**src/rtl/thread_issue_scheduler_if.sv**
```systemverilog
// Issue/feedback bundle between the barrel-thread scheduler and its control path.
// The master drives enables, fault clears and I/O readiness; the slave is the scheduler.
interface thread_issue_scheduler_if #(
  parameter int THREAD_COUNT      = 8,
  parameter int THREAD_ADDR_WIDTH = 3
);
  logic [THREAD_COUNT-1:0]      thread_enable;
  logic [THREAD_COUNT-1:0]      fault_clear;
  logic                         io_ready;
  logic [THREAD_ADDR_WIDTH-1:0] issue_thread;
  logic                         issue_valid;
  logic                         pc_hold;
  logic [THREAD_ADDR_WIDTH-1:0] pc_hold_thread;
  logic [THREAD_COUNT-1:0]      fault_mask;
  logic                         busy;

  modport master (
    output thread_enable, fault_clear, io_ready,
    input  issue_thread, issue_valid, pc_hold, pc_hold_thread, fault_mask, busy
  );

  modport slave (
    input  thread_enable, fault_clear, io_ready,
    output issue_thread, issue_valid, pc_hold, pc_hold_thread, fault_mask, busy
  );
endinterface

```
**src/rtl/thread_issue_scheduler.sv**
```systemverilog
// Barrel-thread issue scheduler: fixed round-robin slot, delayed I/O readiness feedback,
// PC hold on not-ready accesses and fault parking of threads that stall repeatedly.
module thread_issue_scheduler #(
  parameter int THREAD_COUNT      = 8,
  parameter int THREAD_ADDR_WIDTH = 3,
  parameter int FEEDBACK_DELAY    = 4,
  parameter int STALL_LIMIT       = 16,
  parameter int STALL_COUNT_WIDTH = 8
) (
  input  logic                     clock,
  input  logic                     reset,
  thread_issue_scheduler_if.slave  bus
);

  typedef struct packed {
    logic [THREAD_ADDR_WIDTH-1:0] thread;
    logic                         valid;
  } fb_entry_t;

  localparam logic [STALL_COUNT_WIDTH-1:0] STALL_LIMIT_C = STALL_COUNT_WIDTH'(STALL_LIMIT);
  localparam logic [STALL_COUNT_WIDTH-1:0] STALL_MAX_C   = '1;

  logic [THREAD_ADDR_WIDTH-1:0] ptr_q, ptr_d;
  fb_entry_t                    line_q [FEEDBACK_DELAY];
  logic [THREAD_COUNT-1:0]      fault_mask_q, fault_mask_d;
  logic [STALL_COUNT_WIDTH-1:0] stall_q [THREAD_COUNT];
  logic [STALL_COUNT_WIDTH-1:0] stall_d [THREAD_COUNT];

  fb_entry_t                    tail;
  logic                         issue_valid;
  logic                         busy;
  logic [STALL_COUNT_WIDTH-1:0] stall_inc;

  assign tail        = line_q[FEEDBACK_DELAY-1];
  assign issue_valid = bus.thread_enable[ptr_q] & ~fault_mask_q[ptr_q];
  // Thread count is a power of two, so the natural wrap of the adder is the modulo.
  assign ptr_d       = ptr_q + THREAD_ADDR_WIDTH'(1);

  always_comb begin
    busy = 1'b0;
    for (int i = 0; i < FEEDBACK_DELAY; i++) begin
      busy = busy | line_q[i].valid;
    end
  end

  assign stall_inc = (stall_q[tail.thread] == STALL_MAX_C) ? STALL_MAX_C
                                                           : stall_q[tail.thread] + STALL_COUNT_WIDTH'(1);

  // NOTE: every variable gets its default first so no path leaves a latch behind.
  always_comb begin
    fault_mask_d = fault_mask_q;
    stall_d      = stall_q;
    for (int t = 0; t < THREAD_COUNT; t++) begin
      if (bus.fault_clear[t]) begin
        fault_mask_d[t] = 1'b0;
        stall_d[t]      = '0;
      end
    end
    // Feedback is applied after the clears so a fault set for the same thread wins.
    if (tail.valid) begin
      if (bus.io_ready) begin
        stall_d[tail.thread] = '0;
      end else if (stall_inc >= STALL_LIMIT_C && !fault_mask_q[tail.thread]) begin
        fault_mask_d[tail.thread] = 1'b1;
        stall_d[tail.thread]      = '0;
      end else if (!bus.fault_clear[tail.thread]) begin
        stall_d[tail.thread] = stall_inc;
      end
    end
  end

  // NOTE: the per-thread counters are reset too; a stale count would fault a thread early.
  always_ff @(posedge clock or posedge reset) begin
    if (reset) begin
      ptr_q        <= '0;
      fault_mask_q <= '0;
      for (int i = 0; i < FEEDBACK_DELAY; i++) begin
        line_q[i] <= '0;
      end
      for (int t = 0; t < THREAD_COUNT; t++) begin
        stall_q[t] <= '0;
      end
    end else begin
      ptr_q        <= ptr_d;
      fault_mask_q <= fault_mask_d;
      line_q[0]    <= '{thread: ptr_q, valid: issue_valid};
      for (int i = 1; i < FEEDBACK_DELAY; i++) begin
        line_q[i] <= line_q[i-1];
      end
      stall_q <= stall_d;
    end
  end

  assign bus.issue_thread   = ptr_q;
  assign bus.issue_valid    = issue_valid;
  assign bus.pc_hold        = tail.valid & ~bus.io_ready;
  assign bus.pc_hold_thread = tail.thread;
  assign bus.fault_mask     = fault_mask_q;
  assign bus.busy           = busy;

endmodule

```
**src/flat_wrapper.sv**
```systemverilog
// flat-port wrapper written by rule: the top's interface ports become plain ports
module thread_issue_scheduler_flat 
#(
  parameter int THREAD_COUNT      = 8,
  parameter int THREAD_ADDR_WIDTH = 3,
  parameter int FEEDBACK_DELAY    = 4,
  parameter int STALL_LIMIT       = 16,
  parameter int STALL_COUNT_WIDTH = 8
)
  (clock, reset, bus_thread_enable, bus_fault_clear, bus_io_ready, bus_issue_thread, bus_issue_valid, bus_pc_hold, bus_pc_hold_thread, bus_fault_mask, bus_busy);
  thread_issue_scheduler_if #(.THREAD_COUNT(THREAD_COUNT), .THREAD_ADDR_WIDTH(THREAD_ADDR_WIDTH)) bus_i ();
  input  logic clock;
  input  logic reset;
  input wire logic [$bits(bus_i.thread_enable)-1:0] bus_thread_enable;
  input wire logic [$bits(bus_i.fault_clear)-1:0] bus_fault_clear;
  input wire logic [$bits(bus_i.io_ready)-1:0] bus_io_ready;
  output wire logic [$bits(bus_i.issue_thread)-1:0] bus_issue_thread;
  output wire logic [$bits(bus_i.issue_valid)-1:0] bus_issue_valid;
  output wire logic [$bits(bus_i.pc_hold)-1:0] bus_pc_hold;
  output wire logic [$bits(bus_i.pc_hold_thread)-1:0] bus_pc_hold_thread;
  output wire logic [$bits(bus_i.fault_mask)-1:0] bus_fault_mask;
  output wire logic [$bits(bus_i.busy)-1:0] bus_busy;
  assign bus_i.thread_enable = bus_thread_enable;
  assign bus_i.fault_clear = bus_fault_clear;
  assign bus_i.io_ready = bus_io_ready;
  assign bus_issue_thread = bus_i.issue_thread;
  assign bus_issue_valid = bus_i.issue_valid;
  assign bus_pc_hold = bus_i.pc_hold;
  assign bus_pc_hold_thread = bus_i.pc_hold_thread;
  assign bus_fault_mask = bus_i.fault_mask;
  assign bus_busy = bus_i.busy;
  thread_issue_scheduler #(.THREAD_COUNT(THREAD_COUNT), .THREAD_ADDR_WIDTH(THREAD_ADDR_WIDTH), .FEEDBACK_DELAY(FEEDBACK_DELAY), .STALL_LIMIT(STALL_LIMIT), .STALL_COUNT_WIDTH(STALL_COUNT_WIDTH)) u_core (.clock(clock), .reset(reset), .bus(bus_i));
endmodule
```
**config.mk**
```make
export PLATFORM = ihp-sg13g2
export DESIGN_NAME = thread_issue_scheduler_flat
export DESIGN_NICKNAME = d
export VERILOG_FILES = /design/src/rtl/thread_issue_scheduler_if.sv /design/src/rtl/thread_issue_scheduler.sv /design/src/flat_wrapper.sv
export SDC_FILE = /design/constraint.sdc
export NUM_CORES = 1
export LEC_CHECK = 0
export BUFFER_PORTS_ARGS = -buffer_cell sg13g2_buf_4
export CORE_ASPECT_RATIO = 1.75
export CORE_UTILIZATION = 54
export DETAILED_ROUTE_END_ITERATION = 8
export PLACE_DENSITY = 0.88
export SYNTH_ARGS = -nofsm -noshare
export SYNTH_HDL_FRONTEND = slang
export SYNTH_SLANG_ARGS = --single-unit
```
**constraint.sdc**
```tcl
create_clock -name clock -period 1.62 [get_ports clock]
set_input_delay 0 -clock clock [delete_from_list [all_inputs] [get_ports clock]]
set_output_delay 0 -clock clock [all_outputs]
set_load 0.005 [all_outputs]
```
* Word level (Yosys, flattened, before mapping)
Cells that the tools add are included.
Word-level totals: word-level logic and storage cells 82, input port bits 19, bits in latches 0, memory bits (read-only) 0, register bits after elaboration 91, memories kept 0, output and inout port bits 17, RAM bits 0
Cells by class: equal/unequal tests 1, bitwise gates (word level) 11, add/subtract/negate cells 2, $lt $le $gt $ge 6, shifts and indexed selects 0, div/mod/pow operators 0, reductions and logical operators 4, mux-type cells 40, multiply operators 0
Operators with widths (number):
- 64-bit two-way mux | 4
- 8-bit two-way mux | 15
- 64-bit AND | 1
- 64-bit bitwise mux | 1
- 64-bit NOT | 1
- 8-bit binary-select mux with 3-bit select | 1
- 8-bit demux with 3-bit select | 1
- 1-bit two-way mux | 13
- 1-bit binary-select mux with 3-bit select | 4
- 8-bit by 1-bit adder with 8-bit output (second input constant) | 1
- 8-bit equality test (second input constant) | 1
- 8-bit by 5-bit >= comparator with 1-bit output (second input constant) | 1
- 3-bit by 4-bit less-than comparator with 1-bit output (second input constant) | 2
- 8-bit OR | 1
- 4-bit >= comparator (second input constant) | 1
- 4-bit by 1-bit less-than comparator with 1-bit output (second input constant) | 1
- 3-bit NOT with 4-bit output | 1
- 3-bit by 1-bit adder with 3-bit output (second input constant) | 1
- 1-bit demux with 3-bit select | 1
- 3-bit by 1-bit >= comparator with 1-bit output (second input constant) | 1
- 1-bit logical AND | 3
- 1-bit OR | 3
- 1-bit AND | 2
- 1-bit NOT | 2
- 1-bit logical NOT | 1

* Longest topological paths before layout
Gate-level depths: netlist (run 1).
word-level depth 11, mapped depth 14, depth with buffers taken out 7

* Worst setup path before layout (run 1)
OpenSTA, ideal clock, no wires.
path kind flip-flop to flip-flop, start reg u_core.line_q (netlist bit u_core.bus.pc_hold_thread[0]), end reg u_core.stall_q[60] in the netlist's numbering, data required time 1.490 ns, clock period less this slack 1.690 ns, slack -0.070 ns, arrival time 1.561 ns, stages on the path, launching flop included 11, setup time 0.130 ns, path through dfrbpq_1 buf_16 mux2_1 mux4_1 a221oi_1 or4_1 buf_8 a21o_2 buf_8 nand4_1 o21ai_1
RTL lines:
- from (decl) | RTL line thread_issue_scheduler.sv:24 | fb_entry_t line_q [FEEDBACK_DELAY];
- from (signal, indexed assignment) | RTL line thread_issue_scheduler.sv:88 | line_q[i] <= line_q[i-1];
- to (signal assigned) | RTL line thread_issue_scheduler.sv:90 | stall_q <= stall_d;
- to (decl) | RTL line thread_issue_scheduler.sv:26 | logic [STALL_COUNT_WIDTH-1:0] stall_q [THREAD_COUNT];

==> results of run 1 <==
## synth_stat cells
master / number
dfrbpq_1: 91
o21ai_1: 76
nand2_1: 74
nor2_1: 21
and2_1: 19
buf_1: 17
nor2b_1: 17
nand2b_1: 16
a22oi_1: 15
mux2_1: 15
nand3_1: 13
nand3b_1: 12
a21oi_1: 11
a21o_1: 10
a221oi_1: 10
buf_2: 10
inv_1: 8
buf_8: 7
nand4_1: 7
mux4_1: 5
nor4_1: 4
buf_16: 3
buf_4: 3
or4_1: 3
xnor2_1: 3
and3_1: 2
and4_1: 2
nor2_2: 2
nor2b_2: 2
nor3_2: 2
or3_1: 2
a21o_2: 1
inv_2: 1
nand2_2: 1
nor3_1: 1
nor4_2: 1
or2_1: 1
xor2_1: 1
## worst paths after layout
| check | slack, ps | end | cells past startpoint |
|---|---|---|---|
| worst max register to register | -310 | u_core.stall_q[60] | 11 |
| max in group asynchronous | 690 | u_core.stall_q[61] | 5 |
| worst min register to register | 190 | u_core.line_q[7] | 0 |
| worst min-delay path | 50 | u_core.stall_q[18] | 3 |
| min in group asynchronous | 360 | u_core.line_q[5] | 3 |
| worst max-delay path | -310 | u_core.stall_q[60] | 11 |
## tightest hold or removal path, cell delays in order
cell and delay, ps:
buf_4 70, or3_2 160, o21ai_1 70
## metal layers
layer,vias to the layer above,GRT usage [%],share of wire [%]
Metal1,2154,-,-
Metal2,2355,34.5,45
Metal3,631,13.6,32
Metal4,55,4.31,22
Metal5,-,0.0269,1.0
## through the flow
stage / TNS (ps) / hold WS, ps / cells / setup slack, ps
finish: -17490 / 47.7 / 678 / -312
CTS: -7400 / 43.5 / 662 / -162
detailed placement: -5930 / 184 / 610 / -190
floorplan: -111 / 36.8 / 489 / -14.3
global placement: -3070 / 184 / 610 / -164
global route: -20970 / 33.6 / 678 / -355
## final cells by class
type | instances | area (µm²)
timing repair buffer | 197 | 2120
clock inverter | 5 | 27.2
multi-input combinational | 349 | 3640
inverter | 9 | 52.6
sequential | 91 | 4460
clock buffer | 27 | 822
fill | 580 | 4330
## report_power, final
part | internal (mW) | total, mW | switching, mW
Combinational | 0.0614 | 0.149 | 0.0880
Sequential | 3.02 | 3.03 | 0.00395
Clock | 1.56 | 2.30 | 0.738
## registers in the layout, indices dropped and copies added (netlist names)
signal and cells:
u_core.stall_q 64, u_core.line_q 13, u_core.bus.issue_thread 3, u_core.bus.fault_mask 8, u_core.bus.pc_hold_thread 3
## what timing repair did
| item | CTS | global route |
|---|---|---|
| hold endpoints to repair | 12 | 0 |
| endpoints found under the setup margin | 71 | 72 |
| hold buffers | 9 | 0 |
| pin swaps | 16 | 36 |
| setup buffers | 11 | 17 |
| gates resized for setup | 14 | 32 |
## cells by family (layout without fill, tap and decap cells)
family	count (synthesis)	in the layout	synth area share, %
simple gates	202	202	20.9
flops	91	91	51.6
compound gates	123	123	14.3
mux	20	20	5.36
xor+xnor	4	4	0.673
buf+inv	49	238	7.06
==> run_results.csv, run 1 <==
group,metric,value,unit
detailed_routing,metal4_length,5540,µm
worst_setup_path,worstReg2RegStart,"u_core.bus.pc_hold_thread[0]",
pwr,power_leakage,381,nW
layout,area_growth,28.8,%
detailed_routing,wire_per_inst,36.5,µm
synthesis,synth_cell_types,38,
worst_setup_path,endpoint_kind,"flip-flop",
layout,drive_above_1_share,19.9,%
sta,period_share,119,%
layout,final_nets,684,
layout,utilization,72.0,%
synthesis,synth_area_leaders,"dfrbpq_1 (52%), o21ai_1 (8.0%), nand2_1 (6.2%), mux2_1 (3.2%), mux4_1 (2.2%)",
floorplan,io_pins,36,
worst_setup_path,arrival,2090,ps
grt,grt_start_max_net_pins,17,
detailed_routing,wl_metal2,11100,µm
clock_network,cts_buffer_depth,2,
sta,hold_viol,0,
clock_network,cts_tree,"done",
status,violations,"fanout limit, setup timing",
hold_path,hold_start,"bus_io_ready",
worst_setup_path,cp_top_family,"simple AND/OR/NAND/NOR gates",
worst_setup_path,cp_max_fo,7,
clock_network,root_buffer,"buf_8",
place,io_buffers,35,
floorplan,num_rows,43,
layout,final_common_cell,"buf_1",
detailed_routing,ant_nets,0,
floorplan,die_h,202,µm
synthesis,syn_inst,489,
worst_setup_path,crit_buf_inv,4,
grt,grt_pass1_wl,35000,µm
worst_setup_path,cp_cell_sequence,"buf_8 -> buf_1 -> and2_1 -> a22oi_1 -> nand4_1 -> nor4_2 -> a21o_2 -> buf_8 -> nand4_1 -> buf_2 -> o21ai_1",
worst_setup_path,crit_type,"flip-flop to flip-flop",
synthesis,yosysTopAreaCellShare,51.6,%
clock_network,path_clk_slew,30,ps
hold_path,hold_class,"input pin to flip-flop",
place,hpwl,15900,µm
detailed_routing,drc,0,
synthesis,postSynthNetCount,508,
pwr,power,5.47,mW
layout,n_antenna_cell,0,
job,cap_violations,0,
sta,tightest_slew,502,ps
floorplan,die_w,131,µm
synthesis,syn_area,8630,µm²
clock_network,cts_sinks,91,
synthesis,synth_top_area_cell,"dfrbpq_1",
synthesis,ys_warn_count,1,
floorplan,dieArea,26400,µm²
worst_setup_path,required,1780,ps
layout,finish.instance_area,11100,µm²
sta,relSlewSlack,80.0,%
worst_setup_path,worst_setup_path_start_kind,"flip-flop",
pwr,ir_worst_vdd,0.00658,V
detailed_routing,route.metal3.wl,7860,µm
worst_setup_path,critPathMaxStageDelay,270,ps
sta,fin_ws,-312,ps
layout,final_cell_mix,"buf_1 (112), dfrbpq_1 (88), o21ai_1 (76)",
sta,max_freq,518,MHz
synthesis,synth-seq-cells,91,
sta,setup-violations-final,72,
floorplan,core,15400,µm²
floorplan,tapCellCount,0,
synthesis,seq_area_frac_synth,51.6,%
detailed_routing,drt_pass1_iterations,8,
grt,grt-ovfl-total,0,
detailed_routing,vias,5195,
clock_network,clock_latency,300,ps
detailed_routing,wl,24700,µm
place,gp_congestion,0.604,
sta,rsz0062_at_grt,"true",
clock_network,h-tree-depth,4,
grt,globalRouteTotalUtil,12.3,%
synthesis,syn_avg_cell_area,17.7,µm²
detailed_routing,vias_per_cell,7.66,
sta,fin_crit,1930,ps
sta,drv_fanout,1,
floorplan,start_util,55.9,%
sta,finalClockSkew,10.3,ps
clock_network,numCtsBuffers,17,
sta,slew_violations,0,
place,place_area,9700,µm²
grt,antenna_found_initial,0,
grt,grt_pass1_vias,4642,
worst_setup_path,crit_path_start,"u_core.bus.pc_hold_thread[0]",
detailed_routing,drt_iter0_markers,726,
worst_setup_path,crit_slowest_cell,"nand4_1",
pwr,p_per_area,492,nW/µm²
status,outcome,"finished, violations left",
No activity file was read; power rests on OpenSTA's default activity.
==> inputs of run 2 (changes only) <==
--- a/config.mk
+++ b/config.mk
@@ -10,6 +10,7 @@
 export CORE_UTILIZATION = 54
 export DETAILED_ROUTE_END_ITERATION = 8
 export PLACE_DENSITY = 0.88
+export SKIP_CTS_REPAIR_TIMING = 1
 export SYNTH_ARGS = -nofsm -noshare
 export SYNTH_HDL_FRONTEND = slang
 export SYNTH_SLANG_ARGS = --single-unit
==> run_results.csv, run 2 (synthesized netlist as in run 1, its figures left out) <==
group,metric,value,unit
status,outcome,"finished, violations left",
status,violations,"fanout limit, setup timing",
place,placedCellCount,610,
detailed_routing,wire_per_inst,35.7,µm
detailed_routing,ant_nets,0,
worst_setup_path,crit_end,"u_core.stall_q[2]",
clock_network,cts_buffer_depth,2,
pwr,seqPwrFrac,55.2,%
floorplan,io_pins,36,
grt,grt_pass1_wl,31800,µm
worst_setup_path,r2r_slack,-320,ps
detailed_routing,vias_per_cell,7.60,
layout,n_antenna_cell,0,
sta,fin_tns_setup,-14580,ps
sta,setup-violations-final,72,
worst_setup_path,r2r_end,"u_core.stall_q[2]",
floorplan,die_h,202,µm
job,cap_violations,0,
pwr,power.internal,4.64,mW
pwr,power_leakage,384,nW
sta,tightest_slew,560,ps
worst_setup_path,crit_path_start,"u_core.bus.pc_hold_thread[0]",
pwr,switching_share,15.4,%
worst_setup_path,crit_type,"flip-flop to flip-flop",
grt,grt_start_max_net_pins,17,
worst_setup_path,worst_r2r_path_depth,10,
detailed_routing,drc,0,
place,hpwl,15900,µm
worst_setup_path,arrival,2080,ps
clock_network,h-tree-depth,4,
hold_path,hold_start,"bus_io_ready",
floorplan,core,15400,µm²
layout,area_growth,26.9,%
place,io_buffers,35,
worst_setup_path,crit_slowest_cell,"or3_2",
sta,max_freq,516,MHz
grt,antenna_found_initial,0,
floorplan,num_rows,43,
sta,period_share,120,%
clock_network,cts_tree,"done",
sta,relSlewSlack,77.6,%
layout,final_cell_mix,"buf_1 (115), dfrbpq_1 (88), o21ai_1 (76)",
pwr,power_frac_comb,2.7,%
clock_network,path_clk_slew,30,ps
detailed_routing,drt_iter0_markers,717,
grt,globalRouteTotalUtil,11.2,%
layout,final_common_cell,"buf_1",
floorplan,start_util,55.9,%
worst_setup_path,cp_cell_sequence,"buf_1 -> buf_8 -> nor2b_1 -> a221oi_1 -> o21ai_1 -> buf_1 -> and4_1 -> a22oi_1 -> or3_2 -> o21ai_1",
clock_network,cts_sinks,91,
place,place_area,9700,µm²
sta,slew_violations,0,
layout,final_nets,678,
grt,grt-ovfl-total,0,
detailed_routing,wl,24000,µm
hold_path,hold_class,"input pin to flip-flop",
clock_network,root_buffer,"buf_8",
worst_setup_path,endpoint_kind,"flip-flop",
grt,grt_pass1_vias,4356,
clock_network,numCtsBuffers,17,
place,pre_cts_slack,-190,ps
layout,regMostFlops,"u_core.stall_q",
floorplan,dieArea,26400,µm²
detailed_routing,drt_pass1_iterations,5,
place,gp_congestion,0.604,
layout,largest_reg_flops,64,
worst_setup_path,cp_max_fo,8,
layout,drive_above_1_share,17.7,%
worst_setup_path,critPathMaxStageDelay,270,ps
floorplan,die_w,131,µm
floorplan,tapCellCount,0,
detailed_routing,vias,5104,
pwr,p_per_area,501,nW/µm²
worst_setup_path,worst_setup_path_start_kind,"flip-flop",
pwr,switchingPower,842,µW
pwr,ir_worst_vdd,0.00657,V
sta,fin_crit,1940,ps
layout,finish.instance_area,11000,µm²
clock_network,clock_latency,310,ps
layout,layout.cells.non_filler,672,
sta,fin_ws,-319,ps
worst_setup_path,worstReg2RegStart,"u_core.bus.pc_hold_thread[0]",
sta,finalClockSkew,13.2,ps
sta,hold_viol,0,
pwr,clockPowerShare,42.1,%
sta,rsz0062_at_grt,"true",
sta,drv_fanout,1,
worst_setup_path,required,1760,ps
-- run 2: worst min-delay path by stage --
stage | to | depth (start not counted) | slack (ps)
floorplan | bus_pc_hold | 1 | 40
global placement | u_core.bus.pc_hold_thread[2] | 0 | 180
detailed placement | u_core.line_q[7] | 0 | 180
CTS | u_core.bus.fault_mask[7] | 3 | -100
global route | u_core.stall_q[18] | 3 | 40
finish | u_core.stall_q[18] | 3 | 50
-- run 2: area by class of cell --
class	count	area, µm²
Clock buffer	27	822
Clock inverter	5	27.2
Fill cell	608	4490
Inverter	9	52.6
Multi-Input combinational cell	349	3620
Sequential cell	91	4460
Timing Repair Buffer	191	1970
-- run 2: worst max-delay path, delay by kind of cell, from the launching register on --
| kind | cells | cell delay (ps) |
|---|---|---|
| buf+inv | 3 | 360 |
| flops | 1 | 240 |
| compound gates | 4 | 620 |
| simple gates | 3 | 560 |
-- run 2: stage by stage --
stage / power, mW / util, % / hold WS, ps
final: 5.48 / 70.9 / 45.4
after global routing: 5.58 / 70.9 / 35.1
after CTS: 5.45 / 68.3 / -103
after detailed placement: 3.18 / 62.8 / 184
after global placement: 3.18 / 62.8 / 184
after floorplan: 3.11 / - / 36.8
-- run 2: power groups by stage --
stage               clock network, mW  logic, mW  registers, mW
floorplan                           0     0.0576           3.05
global placement                    0      0.124           3.05
detailed placement                  0      0.127           3.05
CTS                              2.29      0.128           3.03
global route                     2.40      0.158           3.03
finish                           2.31      0.149           3.03
-- run 2: metal layers --
layer   track usage (%)  wire length (µm)  part of all wire (%)  vias up
Metal5                0               106                  0.44        -
Metal4             3.08              4650                    19       25
Metal3             12.2              7720                    32      564
Metal2             32.4             11500                    48     2372
Metal1                -                 -                     -     2143
==> inputs of run 3 (changes only) <==
--- a/config.mk
+++ b/config.mk
@@ -6,7 +6,6 @@
 export NUM_CORES = 1
 export LEC_CHECK = 0
 export BUFFER_PORTS_ARGS = -buffer_cell sg13g2_buf_4
-export CORE_ASPECT_RATIO = 1.75
 export CORE_UTILIZATION = 54
 export DETAILED_ROUTE_END_ITERATION = 8
 export PLACE_DENSITY = 0.88
==> run_results.csv, run 3 (synthesized netlist as in run 1, its figures left out) <==
group,metric,value,unit
sta,finalClockSkew,9.57,ps
clock_network,h-tree-depth,4,
layout,n_antenna_cell,0,
layout,finish.instance_area,10600,µm²
layout,area_growth,22.9,%
job,cap_violations,0,
sta,period_share,124,%
detailed_routing,drt_pass1_iterations,5,
worst_setup_path,cp_max_fo,8,
layout,largest_reg_flops,64,
pwr,switchingPower,664,µW
layout,drive_above_1_share,18.1,%
pwr,clockPowerShare,29.4,%
layout,utilization,67.6,%
layout,seqCellArea,4460,µm²
detailed_routing,wl,23100,µm
status,outcome,"finished, violations left",
sta,tightest_slew,538,ps
clock_network,clock_latency,340,ps
sta,fin_crit,2010,ps
clock_network,cts_buffer_depth,2,
detailed_routing,drt_iter0_markers,652,
clock_network,cts_tree,"done",
place,gp_congestion,0.582,
grt,grt_use_metal4,0.854,%
detailed_routing,wire_per_inst,35.1,µm
pwr,power_leakage,413,nW
pwr,ir_worst_vdd,0.00690,V
clock_network,path_clk_slew,40,ps
worst_setup_path,crit_type,"flip-flop to flip-flop",
clock_network,cts_sinks,91,
grt,grt.metal3_usage,15.4,%
floorplan,start_util,55.0,%
place,place_area,9760,µm²
layout,final_nets,674,
worst_setup_path,arrival,2210,ps
floorplan,die_h,161,µm
grt,grt-ovfl-total,0,
floorplan,die_w,161,µm
pwr,switching_share,14.7,%
floorplan,core,15700,µm²
grt,antenna_found_initial,0,
place,io_buffers,35,
grt,grt_pass1_vias,4382,
sta,max_freq,498,MHz
detailed_routing,route.metal3.wl,9030,µm
worst_setup_path,required,1820,ps
pwr,power_frac_comb,3.5,%
pwr,power.internal,3.84,mW
floorplan,tapCellCount,0,
sta,fin_ws,-390,ps
clock_network,root_buffer,"buf_4",
grt,busiest_layer,"Metal2",
sta,hold_viol,0,
worst_setup_path,endpoint_kind,"flip-flop",
detailed_routing,wl_metal2,10500,µm
sta,rsz0062_at_grt,"true",
status,violations,"fanout limit, setup timing",
layout,final_common_cell,"buf_1",
sta,relSlewSlack,78.6,%
grt,globalRouteTotalUtil,11.0,%
grt,metal2_usage,29.4,%
detailed_routing,vias,4972,
detailed_routing,ant_nets,0,
floorplan,num_rows,33,
layout,regMostFlops,"u_core.stall_q",
grt,grt_pass1_wl,31900,µm
detailed_routing,drc,0,
pwr,seqPwrFrac,67.1,%
sta,slew_violations,0,
detailed_routing,vias_per_cell,7.56,
layout,multi_input_area,3590,µm²
floorplan,dieArea,26100,µm²
detailed_routing,metal4_length,3490,µm
hold_path,hold_class,"input pin to flip-flop",
sta,drv_fanout,1,
pwr,p_per_area,424,nW/µm²
grt,grt_start_max_net_pins,17,
layout,fillers,643,
pwr,power,4.50,mW
clock_network,numCtsBuffers,17,
worst_setup_path,worst_setup_path_start_kind,"flip-flop",
sta,setup-violations-final,72,
sta,fin_tns_setup,-22830,ps
layout,final_cell_mix,"buf_1 (96), dfrbpq_1 (89), o21ai_1 (76)",
floorplan,io_pins,36,
place,hpwl,15700,µm
[run 3: cell count changes in the layout (fill, tap and decap cells not counted), moves of 2 or more]
| cell | delta |
|---|---|
| buf_1 | -19 |
| buf_16 | -15 |
| buf_2 | -3 |
| buf_8 | +21 |
| nor2_1 | +2 |
| nor2_2 | -2 |
| nor2b_1 | -2 |
| nor2b_2 | +2 |
| nor4_1 | +2 |
| nor4_2 | -2 |
[run 3: critical path: stages (launching register included)]
cell and delay, ps:
dfrbpq_2 260, buf_2 140, mux2_1 170, mux4_1 210
a221oi_1 210, or4_1 210, a21o_2 180, buf_8 100
buf_1 80, nand3b_1 170, o21ai_1 130
[run 3: power by group through the flow]
stage	combinational [mW]	clock, mW	sequential (mW)
6_report	0.157	1.32	3.02
5_1_grt	0.164	1.41	3.02
4_1_cts	0.133	1.32	3.02
3_5_place_dp	0.131	0	3.05
3_3_place_gp	0.126	0	3.05
2_1_floorplan	0.0576	0	3.05
[run 3: stage by stage]
step,setup slack [ps],hold WS (ps),cells
after global routing,-445,10.8,658
after CTS,-244,-147,629
after global placement,-125,185,607
after detailed placement,-174,184,607
after floorplan,-14.3,36.8,489
final,-390,47.9,658
[run 3: path summary, 6_finish.rpt]
check | slack (ps) | to | depth (start not counted) | from
max | -390 | u_core.stall_q[45] | 10 | u_core.bus.pc_hold_thread[0]
min | 50 | u_core.line_q[12] | 4 | bus_thread_enable[6]
max reg2reg | -390 | u_core.stall_q[45] | 10 | u_core.bus.pc_hold_thread[0]
min reg2reg | 190 | u_core.line_q[6] | 0 | u_core.line_q[10]
max in group asynchronous | 760 | u_core.stall_q[7] | 5 | reset
min in group asynchronous | 310 | u_core.line_q[14] | 3 | reset
[run 3: layout make-up]
cell class	count	area share, %
Sequential cell	91	42.0
Multi-Input combinational cell	349	33.9
Timing Repair Buffer	187	19.6
Clock buffer	17	3.69
Inverter	9	0.496
Clock inverter	5	0.256
[run 3: layer usage]
layer	vias to the layer above	part of all wire, %
Metal1	2123	-
Metal2	2318	45
Metal3	515	39
Metal4	16	15
Metal5	-	0.30
